==> config.mk <==
export PLATFORM = asap7
export DESIGN_NAME = uart_transmitter
export DESIGN_NICKNAME = d
export VERILOG_FILES = /design/src/rtl/uart_pkg.sv /design/src/rtl/uart_tx_fifo.sv /design/src/rtl/uart_transmitter.sv
export SDC_FILE = /design/constraint.sdc
export NUM_CORES = 1
export LEC_CHECK = 0
export ABC_AREA = 0
export BUFFER_PORTS_ARGS = -buffer_cell BUFx2_ASAP7_75t_R
export CORE_ASPECT_RATIO = 0.8
export CORE_MARGIN = 1
export CORE_UTILIZATION = 44
export CORNER = TC
export CTS_CLUSTER_SIZE = 10
export DETAILED_ROUTE_END_ITERATION = 16
export PLACE_DENSITY = 0.71
export REMOVE_ABC_BUFFERS = 1
export SKIP_CTS_REPAIR_TIMING = 1
export SLEW_MARGIN = 20
export SYNTH_ARGS = -nofsm -noshare
export SYNTH_HDL_FRONTEND = slang
export SYNTH_SLANG_ARGS = --single-unit
==> constraint.sdc <==
# times in ps, capacitances in fF
create_clock -name CLK -period 870 [get_ports CLK]
set_clock_uncertainty 15 [all_clocks]
set_input_delay 174 -clock CLK [delete_from_list [all_inputs] [get_ports CLK]]
set_output_delay 174 -clock CLK [all_outputs]
set_load 10 [all_outputs]
==> src/rtl/uart_pkg.sv <==
// Shared definitions for the UART transmit path: clock rate, bit timing, FSM states.
// Latency: n/a (declarations only).
// Backpressure: n/a.
package uart_pkg;

   // System clock frequency the bit timing is derived from.
   localparam int NEXCLK = 100_000_000;

   // Transmit FSM states. PARITY is only entered when parity generation is built in.
   typedef enum logic [2:0] {
      IDLE,
      START,
      DATA,
      PARITY,
      STOP
   } tx_state_t;

   // Clock cycles per bit time. The divide-by-two-then-double rounding keeps the
   // bit spacing identical to the receiver, which samples at half-bit steps.
   function automatic int bit_cycles(input int brate);
      return 2 * (NEXCLK / brate / 2);
   endfunction

endpackage

==> src/rtl/uart_tx_fifo.sv <==
// Byte FIFO between the host handshake and the serialiser, DEPTH x 8.
// Latency: a pushed byte is visible on dout the cycle after the push edge.
// Backpressure: full blocks pushes; pops while empty are ignored.
//
// Ports:
//   CLK, RST  clock, asynchronous active-high reset (pointers and count only)
//   push, din byte write strobe and data
//   pop       advance the read pointer
//   full      DEPTH bytes held
//   empty     no bytes held
//   dout      byte at the read pointer (combinational read)
module uart_tx_fifo #(
   parameter int DEPTH = 4
) (
   input  logic       CLK,
   input  logic       RST,
   input  logic       push,
   input  logic [7:0] din,
   input  logic       pop,
   output logic       full,
   output logic       empty,
   output logic [7:0] dout
);

   localparam int AW = $clog2(DEPTH);

   logic [7:0]    mem [DEPTH];
   logic [AW-1:0] wr_ptr;
   logic [AW-1:0] rd_ptr;
   logic [AW:0]   count;
   logic          do_push;
   logic          do_pop;

   assign do_push = push && !full;
   assign do_pop  = pop && !empty;

   // DEPTH is a power of two, so the pointers wrap by plain overflow.
   always_ff @(posedge CLK or posedge RST) begin
      if (RST) begin
         wr_ptr <= '0;
         rd_ptr <= '0;
         count  <= '0;
      end else begin
         if (do_push) wr_ptr <= wr_ptr + AW'(1);
         if (do_pop)  rd_ptr <= rd_ptr + AW'(1);
         case ({do_push, do_pop})
            2'b10:   count <= count + (AW+1)'(1);
            2'b01:   count <= count - (AW+1)'(1);
            default: count <= count;
         endcase
      end
   end

   // Storage needs no reset: count gates every read that matters.
   always_ff @(posedge CLK) begin
      if (do_push) mem[wr_ptr] <= din;
   end

   assign full  = (count == (AW+1)'(DEPTH));
   assign empty = (count == '0);
   assign dout  = mem[rd_ptr];

endmodule

==> src/rtl/uart_transmitter.sv <==
// UART transmitter: queues bytes and sends them LSB-first as back-to-back 8N1 frames
// (8E1 when UART_TX_PARITY_EN is defined). Latency: start bit on t two cycles after accept.
// Backpressure: tx_ready = !full, registered occupancy only; tx_valid ignored while full.
//
// Ports:
//   CLK       system clock (NEXCLK)
//   RST       asynchronous active-high reset; aborts any frame, t forced high
//   tx_data   byte to send, qualified by tx_valid
//   tx_valid  tx_data valid; accepted on a rising CLK with tx_ready high
//   tx_ready  FIFO has room
//   t         serial line, idle high
//   T_O       one-cycle pulse on the last cycle of each stop bit
//   busy      frame on the line or bytes queued
//
// Build option: UART_TX_PARITY_EN adds an even-parity bit after bit 7.
module uart_transmitter
   import uart_pkg::*;
#(
   parameter int BRate = 9600,
   parameter int DEPTH = 4
) (
   input  logic       CLK,
   input  logic       RST,
   input  logic [7:0] tx_data,
   input  logic       tx_valid,
   output logic       tx_ready,
   output logic       t,
   output logic       T_O,
   output logic       busy
);

   localparam int BIT_CYCLES = bit_cycles(BRate);
   localparam int BW         = $clog2(BIT_CYCLES);
   localparam logic [BW-1:0] BAUD_LAST = BW'(BIT_CYCLES - 1);

   tx_state_t     state;
   tx_state_t     state_nxt;
   logic [BW-1:0] baud;
   logic [BW-1:0] baud_nxt;
   logic [2:0]    bit_idx;
   logic [2:0]    bit_idx_nxt;
   logic [7:0]    shift;
   logic [7:0]    shift_nxt;
   logic          bit_end;
   logic          line_nxt;
   logic          pop;
   logic          push;
   logic          fifo_full;
   logic          fifo_empty;
   logic [7:0]    fifo_dout;
`ifdef UART_TX_PARITY_EN
   logic          par;
   logic          par_nxt;
`endif

   //-----------------------------------------------------------------
   // Byte queue
   //-----------------------------------------------------------------
   assign push     = tx_valid && !fifo_full;
   assign tx_ready = !fifo_full;

   uart_tx_fifo #(
      .DEPTH (DEPTH)
   ) u_fifo (
      .CLK   (CLK),
      .RST   (RST),
      .push  (push),
      .din   (tx_data),
      .pop   (pop),
      .full  (fifo_full),
      .empty (fifo_empty),
      .dout  (fifo_dout)
   );

   //-----------------------------------------------------------------
   // FSM state and datapath registers
   //-----------------------------------------------------------------
   always_ff @(posedge CLK or posedge RST) begin
      if (RST) begin
         state   <= IDLE;
         baud    <= '0;
         bit_idx <= '0;
         shift   <= '0;
`ifdef UART_TX_PARITY_EN
         par     <= 1'b0;
`endif
      end else begin
         state   <= state_nxt;
         baud    <= baud_nxt;
         bit_idx <= bit_idx_nxt;
         shift   <= shift_nxt;
`ifdef UART_TX_PARITY_EN
         par     <= par_nxt;
`endif
      end
   end

   assign bit_end = (baud == BAUD_LAST);

   //-----------------------------------------------------------------
   // Next state, pop strobe and line value for the current state
   //-----------------------------------------------------------------
   always_comb begin
      state_nxt   = state;
      baud_nxt    = bit_end ? '0 : baud + BW'(1);
      bit_idx_nxt = bit_idx;
      shift_nxt   = shift;
      pop         = 1'b0;
      line_nxt    = 1'b1;
`ifdef UART_TX_PARITY_EN
      par_nxt     = par;
`endif

      case (state)
         IDLE: begin
            baud_nxt    = '0;
            bit_idx_nxt = '0;
            if (!fifo_empty) begin
               pop       = 1'b1;
               shift_nxt = fifo_dout;
`ifdef UART_TX_PARITY_EN
               par_nxt   = ^fifo_dout;
`endif
               state_nxt = START;
            end
         end

         START: begin
            line_nxt = 1'b0;
            if (bit_end) begin
               bit_idx_nxt = '0;
               state_nxt   = DATA;
            end
         end

         DATA: begin
            line_nxt = shift[0];
            if (bit_end) begin
               shift_nxt = {1'b0, shift[7:1]};
               if (bit_idx == 3'd7) begin
`ifdef UART_TX_PARITY_EN
                  state_nxt = PARITY;
`else
                  state_nxt = STOP;
`endif
               end else begin
                  bit_idx_nxt = bit_idx + 3'd1;
               end
            end
         end

         PARITY: begin
`ifdef UART_TX_PARITY_EN
            line_nxt = par;
            if (bit_end) state_nxt = STOP;
`else
            // Unreachable without parity; recover to a clean idle line.
            baud_nxt  = '0;
            state_nxt = IDLE;
`endif
         end

         STOP: begin
            line_nxt = 1'b1;
            if (bit_end) begin
               // Chain straight into the next start bit so queued frames have no gap.
               if (!fifo_empty) begin
                  pop       = 1'b1;
                  shift_nxt = fifo_dout;
`ifdef UART_TX_PARITY_EN
                  par_nxt   = ^fifo_dout;
`endif
                  state_nxt = START;
               end else begin
                  state_nxt = IDLE;
               end
            end
         end

         default: begin
            baud_nxt  = '0;
            state_nxt = IDLE;
         end
      endcase
   end

   //-----------------------------------------------------------------
   // Registered outputs. All three lag the FSM state by one cycle, so the
   // whole frame (and T_O) is shifted uniformly and the line never glitches.
   //-----------------------------------------------------------------
   always_ff @(posedge CLK or posedge RST) begin
      if (RST) begin
         t    <= 1'b1;
         T_O  <= 1'b0;
         busy <= 1'b0;
      end else begin
         t    <= line_nxt;
         T_O  <= (state == STOP) && bit_end;
         busy <= (state != IDLE) || !fifo_empty;
      end
   end

endmodule

==> out/results.ini, run 1 <==
[die]
core_sq_um=114
num_rows=35
die_x_um=14.1
dieArea_sq_um=164
pin_count=15
die_y_um=11.7
initial_core_util_pct=45.2

[grt]
track_usage_pct=6.68
grt_start_max_net_pins=39
grt_overflow=0
grt_pass1_vias=3016
grt_pass1_wl_mm=1.41

[finish]
drive_above_1_share_pct=22.4
fin_nets=416
n_antenna_cell=0
fin_area_sq_um=56.5
area.growth.synth_to_final_pct=9.83

[critical_path]
crit_required_ps=681
arrival_ps=239
start_kind=flip-flop
path_cells=NAND2x1 > OR2x2 > BUFx2
crit_fanout=6
crit_slowest_cell=DFFASRHQNx1
slowest_delay_ps=82
worstReg2RegStart=baud[0]
crit_start=u_fifo.count[1]
cp-end-kind=output port
crit_type=reg2out

[cts]
ctsLongestPathBuffers=2
cts.sinks=70
cts_made_buffers=9
ctsRootBufferMaster=BUFx4
cts.htree.levels=3
clkSlewWorstSetupHoldPaths_ps=24
cts_tree=built
clk_latency_ps=63

[synthesis]
yosysUniqueCellTypes=32
ys.flop_type=DFFASRHQNx1
syn_inst=365
synth_seq_area_share_pct=46.1
synth-async-reset-ratio_pct=54.3
synth.largest_area_cell=DFFASRHQNx1
syn_avg_cell_area_sq_um=0.141
synth_common_cells=47 x AO21x1, 38 x DFFASRHQNx1, 32 x DFFHQNx1
ys_warn_count=1
synth_top_area_share_pct=28.0
yosysMostFrequentCell=AO21x1
netlist_area_sq_um=51.5
ys_seq_elements=70
synth_area_leaders=DFFASRHQNx1 28%, DFFHQNx1 18%, AO21x1 8.0%, NOR2x1 5.1%, NAND2x1 3.7%

[sta]
worst_hold_slack_ps=38.2
finalSetupViolations=0
finalHoldViolations=0
worst_slew_pin_slew_ps=198
finalMaxSlewViolations=0
fmax_mhz=2330
fin_setup_tns_ps=0
slew-limit-headroom_pct=38.3
grt_setup_unrepaired=no
layout_min_cycle_time_ps=428
finalCritPeriodShare_pct=49.2

[power]
comb_power_share_pct=30.9
switching_share_pct=31.5
power_leakage_nw=43.0
p_per_area_nw_per_um2=5800
sequentialPowerShare_pct=44.5
intPower_uw=224
vdd_ir_drop_max_v=0.00142
p_switching_uw=103
clkPwrFrac_pct=24.6

[routing]
viasPerCell=6.70
dr_total_vias=3214
drtIter0Drc=31
wire_per_inst_um=1.74
drt_wl_total_um=837
ant_nets=0
firstDrtPassIters=3
remaining_drc_errors=0

[hold_path]
min_from=shift[0]
hold_class=reg2reg

[placement]
place_congestion=0.536
place_area_sq_um=54.3
port_buffers=14
hpwl_um=591

[job]
max_cap_violations=0

[run_status]
status=finished, final reports clean

[layout make-up]
class                           instances  area (sq um)
Timing Repair Buffer                   15          1.11
Clock inverter                          4         0.292
Multi-Input combinational cell        242          24.5
Tap cell                               70          2.04
Sequential cell                        70          23.7
Inverter                               29          1.27
Tie cell                               38          1.66
Clock buffer                           12          1.91
Fill cell                             598          57.3
[placed cells by master, fill, tap and decap left out, drive strengths merged]
cell type / count
DFFASRHQN: 38
AO32: 2
AND3: 18
TIEHI: 38
BUF: 27
OA31: 1
INV: 33
AND2: 12
AOI211: 7
OR4: 3
OR3: 9
DFFHQN: 32
OA21: 12
OA22: 1
OR5: 3
OA211: 8
OAI22: 2
NOR2: 31
XOR2: 5
OAI21: 15
NAND2: 22
AO221: 3
AO21: 47
AOI21: 10
OR2: 16
AND4: 11
XNOR2: 4
[worst paths after layout]
kind,slack (ps),depth (start not counted),to
setup / recovery,442,3,tx_ready
hold / removal,38,1,t
setup reg to reg,487,5,u_fifo.count[0]
hold reg to reg,38,1,t
max in group asynchronous,641,3,t
min in group asynchronous,130,3,baud[12]
[power by group through the flow]
stage	registers (mW)	clock network, mW	logic (mW)
CTS	0.146	0.0816	0.101
detailed placement	0.149	0	0.101
global placement	0.149	0	0.0994
floorplan	0.147	0	0.0910
finish	0.146	0.0804	0.101
global route	0.148	0.0844	0.107
[through the flow]
stage | cells | setup slack [ps] | total power [mW] | utilization (%)
after floorplan | 379 | 516 | 0.238 | -
after global placement | 464 | 473 | 0.249 | 47.7
after detailed placement | 464 | 469 | 0.250 | 47.7
after CTS | 480 | 439 | 0.329 | 49.7
after global routing | 480 | 432 | 0.339 | 49.7
final | 480 | 442 | 0.328 | 49.7
[per-layer routing]
layer	part of all wire, %	global-route usage, %	wire length, um	vias up
M6	0	0	0	0
M5	2.5	2.01	21	0
M4	6.2	2.18	52	19
M2	43	16.2	364	1786
M7	0	0	0	-
M1	-	-	-	1288
M3	48	12.4	400	121
[worst max-delay path, delay by kind of cell (launching register included)]
family                 cells  cell delay, ps
DFF                        1              82
and+or+nand+nor            2              56
buffers and inverters      1              36
[cell families (layout without fill, tap and decap cells)]
kind of cell              Yosys count  after routing  synth area share (%)
AOI/OAI and AO/OA                 108            108                  22.8
xor gates and xnor gates            9              9                  2.81
buffers and inverters              52             60                  6.18
DFF                                70             70                  46.1
other                               1             38                0.0850
and+or+nand+nor                   125            125                  22.0
[sequential cells by signal, indices dropped and copies added, names as in the netlist]
register,flops
T_O,1
baud,14
bit_idx,3
busy,1
shift,8
state,3
t,1
u_fifo.count,3
u_fifo.mem,32
u_fifo.rd_ptr,2
u_fifo.wr_ptr,2
(Power assumes the default switching activity.)
==> run 2: changes to the inputs <==
--- a/config.mk
+++ b/config.mk
@@ -5,7 +5,7 @@
 export SDC_FILE = /design/constraint.sdc
 export NUM_CORES = 1
 export LEC_CHECK = 0
-export ABC_AREA = 0
+export ABC_AREA = 1
 export BUFFER_PORTS_ARGS = -buffer_cell BUFx2_ASAP7_75t_R
 export CORE_ASPECT_RATIO = 0.8
 export CORE_MARGIN = 1
==> constraint.sdc (replaced) <==
# times in ps, capacitances in fF
create_clock -name CLK -period 415 [get_ports CLK]
set_clock_uncertainty 15 [all_clocks]
set_input_delay 83 -clock CLK [delete_from_list [all_inputs] [get_ports CLK]]
set_output_delay 83 -clock CLK [all_outputs]
set_load 10 [all_outputs]
==> out/results.ini, run 2 <==
[synthesis]
synth_common_cells=66 x INVx1, 64 x AO21x1, 62 x NOR2x1  ; was 47 x AO21x1, 38 x DFFASRHQNx1, 32 x DFFHQNx1
synth.largest_area_cell=DFFASRHQNx1  ; unchanged
synth_seq_area_share_pct=43.6  ; was 46.1%
ys_warn_count=1  ; unchanged
yosysUniqueCellTypes=29  ; was 32
netlist_area_sq_um=54.4  ; was 51.5 sq um
synth_top_area_share_pct=26.5  ; was 28.0%
ys_seq_elements=70  ; unchanged
syn_inst=422  ; was 365
synth_area_leaders=DFFASRHQNx1 26%, DFFHQNx1 17%, AO21x1 10%, NOR2x1 10%, NAND2x1 5.9%  ; was DFFASRHQNx1 28%, DFFHQNx1 18%, AO21x1 8.0%, NOR2x1 5.1%, NAND2x1 3.7%
syn_avg_cell_area_sq_um=0.129  ; was 0.141 sq um
ys.flop_type=DFFASRHQNx1  ; unchanged
synth-async-reset-ratio_pct=54.3  ; unchanged
yosysMostFrequentCell=INVx1  ; was AO21x1

[routing]
ant_nets=0  ; unchanged
firstDrtPassIters=4  ; was 3
wire_per_inst_um=1.50  ; was 1.74 um
wl_m2_um=373  ; was 364 um
viasPerCell=6.16  ; was 6.70
remaining_drc_errors=0  ; unchanged
dr_total_vias=3387  ; was 3214
drt_wl_total_um=827  ; was 837 um
drtIter0Drc=41  ; was 31
dr_wl_m3_um=385  ; was 400 um
routed-wl-m4_um=48  ; was 52 um

[die]
die_y_um=11.9  ; was 11.7 um
core_sq_um=120  ; was 114 sq um
die_x_um=14.4  ; was 14.1 um
pin_count=15  ; unchanged
dieArea_sq_um=172  ; was 164 sq um
num_rows=36  ; was 35
initial_core_util_pct=45.3  ; was 45.2%

[sta]
finalCritPeriodShare_pct=85.1
fmax_mhz=2830
worst_slew_pin_slew_ps=163  ; was 198 ps
fin_setup_tns_ps=0  ; unchanged
finalHoldViolations=0  ; unchanged
finalMaxSlewViolations=0  ; unchanged
grt_setup_unrepaired=no  ; unchanged
layout_min_cycle_time_ps=353
finalSetupViolations=0  ; unchanged
worst_hold_slack_ps=25.6  ; was 38.2 ps
timing.final.ws_setup_ps=62.0  ; was 442 ps
slew-limit-headroom_pct=48.9  ; was 38.3%

[cts]
cts_made_buffers=9  ; unchanged
clkSlewWorstSetupHoldPaths_ps=24  ; about the same
ctsRootBufferMaster=BUFx4  ; unchanged
ctsLongestPathBuffers=2  ; unchanged
cts.htree.levels=3  ; unchanged
cts_tree=built  ; unchanged
cts.sinks=70  ; unchanged
clk_latency_ps=63  ; about the same

[critical_path]
crit_required_ps=459  ; was 681 ps
crit_fanout=17  ; was 6
cp-end-kind=flip-flop  ; was output port
start_kind=flip-flop  ; unchanged
regToRegSetupSlack_ps=62  ; was 487 ps
crit_type=reg2reg  ; was reg2out
arrival_ps=397  ; was 239 ps

[hold_path]
hold_class=in2reg  ; was reg2reg

[finish]
layout_common_cells=66 x INVx1, 64 x AO21x1, 62 x NOR2x1  ; was 47 x AO21x1, 38 x DFFASRHQNx1, 38 x TIEHIx1
fin_area_sq_um=59.8  ; was 56.5 sq um
area.growth.synth_to_final_pct=9.85  ; was 9.83%
largest_reg_flops=32  ; unchanged
largest_registers=u_fifo.mem: 32 flops, baud: 14 flops, shift: 8 flops  ; unchanged
n_antenna_cell=0  ; unchanged
fin_nets=485  ; was 416
mostFrequentLayoutCell=INVx1  ; was AO21x1
regMostFlops=u_fifo.mem  ; unchanged
drive_above_1_share_pct=15.3  ; was 22.4%

[placement]
place_congestion=0.560  ; was 0.536
place_area_sq_um=57.9  ; was 54.3 sq um
pre_cts_slack_ps=68.1  ; was 469 ps
hpwl_um=593  ; was 591 um
port_buffers=14  ; unchanged

[power]
p_total_uw=641  ; was 328 uW
p_per_area_nw_per_um2=10700  ; was 5800 nW/um^2
power_leakage_nw=46.0  ; was 43.0 nW
vdd_ir_drop_max_v=0.00290  ; was 0.00142 V

[grt]
grt_pass1_vias=3176  ; was 3016
track_usage_pct=6.29  ; was 6.68%
grt_start_max_net_pins=39  ; unchanged
grt_pass1_wl_mm=1.41  ; about the same
grt_overflow=0  ; unchanged

[job]
max_cap_violations=0  ; unchanged

[run_status]
status=finished, final reports clean  ; unchanged

-- run 2: changes by cell type after synthesis, moves of 8 or more --
cell     delta
NAND2x1    +15
AND4x1      -9
BUFx2      -13
INVx1      +37
OAI21x1     +9
NOR2x1     +32
AO21x1     +17
OA211x2     -8
OR2x2      -16
-- run 2: path summary, 6_finish.rpt --
check / startpoint / endpoint / depth (start not counted)
worst max-delay path: u_fifo.count[0] / u_fifo.mem[1][7] / 8
worst min-delay path: tx_data[5] / u_fifo.mem[1][5] / 2
worst max register to register: u_fifo.count[0] / u_fifo.mem[1][7] / 8
worst min register to register: shift[7] / shift[7] / 1
max in group asynchronous: RST / t / 3
min in group asynchronous: RST / bit_idx[2] / 3
-- run 2: cell type report --
cell class	instances	area [sq um]
Clock buffer	11	1.56
Clock inverter	4	0.321
Fill cell	646	60.4
Inverter	70	3.18
Multi-Input combinational cell	264	25.6
Sequential cell	70	23.7
Tap cell	72	2.10
Tie cell	38	1.66
Timing Repair Buffer	21	1.69
-- run 2: cells by family (layout without fill, tap and decap cells) --
group / Yosys count / after routing / share of synthesized area [%]
AO/OA/AOI/OAI: 116 / 116 / 21.2
AND/OR/NAND/NOR: 140 / 140 / 23.4
flip-flops: 70 / 70 / 43.6
other: 1 / 38 / 0.0803
buffers and inverters: 87 / 106 / 9.37
XOR/XNOR: 8 / 8 / 2.36
-- run 2: per-stage QoR --
stage	util [%]	std cells
3_3_place_gp	48.2	535
2_1_floorplan	-	442
5_1_grt	49.8	550
6_report	49.8	550
4_1_cts	49.8	550
3_5_place_dp	48.2	535
-- run 2: metal layers --
| layer | track usage [%] | share of wire [%] | vias to the layer above |
|---|---|---|---|
| M1 | - | - | 1395 |
| M2 | 14.9 | 45 | 1858 |
| M3 | 12.0 | 47 | 115 |
| M4 | 2.01 | 5.8 | 19 |
| M5 | 1.94 | 2.4 | 0 |
| M6 | 0 | 0 | 0 |
| M7 | 0 | 0 | - |
-- run 2: worst max-delay path, cell delays in order (launching register included) --
cell	delay [ps]
DFFASRHQNx1	78
NAND2x2	31
INVx4	16
NAND2x2	16
NAND2x2	24
INVx4	15
AND3x1	86
NOR2x1	28
AO21x2	30
-- run 2: power breakdown --
group	leakage [nW]	internal, mW	switching [mW]	total (mW)
sequential	13.2	0.254	0.0296	0.283
clock	2.46	0.0773	0.0727	0.150
combinational	30.3	0.0971	0.110	0.207
total	46.0	0.428	0.213	0.641
==> run 3: changes to the inputs <==
--- a/config.mk
+++ b/config.mk
@@ -7,13 +7,14 @@
 export LEC_CHECK = 0
 export ABC_AREA = 1
 export BUFFER_PORTS_ARGS = -buffer_cell BUFx2_ASAP7_75t_R
-export CORE_ASPECT_RATIO = 0.8
+export CORE_ASPECT_RATIO = 1.1
 export CORE_MARGIN = 1
 export CORE_UTILIZATION = 44
 export CORNER = TC
 export CTS_CLUSTER_SIZE = 10
 export DETAILED_ROUTE_END_ITERATION = 16
 export PLACE_DENSITY = 0.71
+export RECOVER_POWER = 25
 export REMOVE_ABC_BUFFERS = 1
 export SKIP_CTS_REPAIR_TIMING = 1
 export SLEW_MARGIN = 20
==> out/results.ini, run 3 (synthesis gave the netlist of run 2 again) <==
[sta]
fmax_mhz=2910  ; was 2830 MHz
slew-limit-headroom_pct=53.4  ; was 48.9%
grt_setup_unrepaired=no  ; unchanged
finalSetupViolations=0  ; unchanged
timing.final.ws_setup_ps=71.6  ; was 62.0 ps
finalCritPeriodShare_pct=82.8  ; was 85.1%
layout_min_cycle_time_ps=343  ; was 353 ps
finalHoldViolations=0  ; unchanged
finalMaxSlewViolations=0  ; unchanged
fin_setup_tns_ps=0  ; unchanged
worst_slew_pin_slew_ps=149  ; was 163 ps

[routing]
wl_m2_um=335  ; was 373 um
wire_per_inst_um=1.48  ; was 1.50 um
drtIter0Drc=53  ; was 41
dr_total_vias=3351  ; was 3387
drt_wl_total_um=830  ; was 827 um
remaining_drc_errors=0  ; unchanged
routed-wl-m4_um=50  ; was 48 um
firstDrtPassIters=4  ; unchanged
viasPerCell=5.96  ; was 6.16
ant_nets=0  ; unchanged
dr_wl_m3_um=428  ; was 385 um

[power]
vdd_ir_drop_max_v=0.00479  ; was 0.00290 V
power_leakage_nw=47.5  ; was 46.0 nW
p_per_area_nw_per_um2=11500  ; was 10700 nW/um^2

[die]
dieArea_sq_um=172  ; about the same
core_sq_um=119  ; was 120 sq um
die_y_um=13.7  ; was 11.9 um
num_rows=42  ; was 36
initial_core_util_pct=45.6  ; was 45.3%
pin_count=15  ; unchanged
die_x_um=12.6  ; was 14.4 um

[finish]
n_antenna_cell=0  ; unchanged
mostFrequentLayoutCell=INVx1  ; unchanged
finalNonFillerCells=562  ; was 550
largest_registers=u_fifo.mem: 32 flops, baud: 14 flops, shift: 8 flops  ; unchanged
area.growth.synth_to_final_pct=12.2  ; was 9.85%
layout_common_cells=66 x INVx1, 64 x AO21x1, 62 x NOR2x1  ; unchanged
fin_nets=485  ; unchanged
largest_reg_flops=32  ; unchanged
regMostFlops=u_fifo.mem  ; unchanged
fin_util_pct=51.1  ; was 49.8%
drive_above_1_share_pct=15.3  ; unchanged

[cts]
cts_made_buffers=9  ; unchanged
ctsRootBufferMaster=BUFx4  ; unchanged
clk_latency_ps=63  ; about the same
ctsLongestPathBuffers=2  ; unchanged
clkSlewWorstSetupHoldPaths_ps=23  ; was 24 ps
cts_tree=built  ; unchanged
cts.htree.levels=3  ; unchanged
cts.sinks=70  ; unchanged

[placement]
port_buffers=14  ; unchanged
pre_cts_slack_ps=73.3  ; was 68.1 ps
place_inst=547  ; was 535
hpwl_um=607  ; was 593 um
place_congestion=0.542  ; was 0.560

[critical_path]
regToRegSetupSlack_ps=72  ; was 62 ps
crit_fanout=4  ; was 17
r2r_cells=8  ; unchanged
crit_required_ps=317  ; was 459 ps
crit_type=reg2out  ; was reg2reg
arrival_ps=245  ; was 397 ps
start_kind=flip-flop  ; unchanged
cp-end-kind=output port  ; was flip-flop

[run_status]
status=finished, final reports clean  ; unchanged

[grt]
grt_overflow=0  ; unchanged
grt_start_max_net_pins=30  ; was 39
grt_pass1_wl_mm=1.42  ; was 1.41 mm
track_usage_pct=6.32  ; was 6.29%
grt_pass1_vias=3209  ; was 3176

[hold_path]
hold_class=in2async  ; was in2reg

[job]
max_cap_violations=0  ; unchanged

-- run 3: cell type report --
type	count	area, sq um
flip-flops and latches	70	23.7
clock buffers	14	2.78
tie cells	38	1.66
well taps	84	2.45
multi-input cells	264	25.6
fillers	647	58.3
clock inverters	1	0.0729
inverters	70	3.18
repair buffers	21	1.62
-- run 3: path summary, 6_finish.rpt --
kind,start,to
worst max-delay path,u_fifo.count[0],tx_ready
max in group asynchronous,RST,u_fifo.wr_ptr[0]
worst min-delay path,RST,bit_idx[0]
worst max register to register,u_fifo.count[0],u_fifo.mem[1][7]
worst min register to register,bit_idx[2],bit_idx[2]
min in group CLK,tx_data[3],u_fifo.mem[1][3]
-- run 3: through the flow --
stage          hold WS (ps)  total power, mW  cell area [sq um]
6_report               21.9            0.702               61.1
5_1_grt                20.4            0.726               61.1
4_1_cts                21.5            0.706               61.1
3_5_place_dp           42.5            0.495               58.2
3_3_place_gp           42.7            0.493               58.2
2_1_floorplan          39.8            0.471               54.1
-- run 3: where the power goes --
part / total [mW] / internal (mW) / switching (mW)
sequential: 0.283 / 0.254 / 0.0297
combinational: 0.205 / 0.0959 / 0.109
clock: 0.214 / 0.140 / 0.0737
-- run 3: worst max-delay path: stages (launching register included) --
cell and delay (ps):
DFFASRHQNx1 79, NAND2x2 31, INVx4 15, NAND2x2 16, BUFx2 40
-- run 3: routing by layer --
metal	track usage [%]	share of wire, %	vias up
M7	0	0	-
M2	13.5	40	1815
M1	-	-	1395
M4	1.72	6.0	18
M5	1.78	1.8	0
M6	0	0	0
M3	13.7	52	123
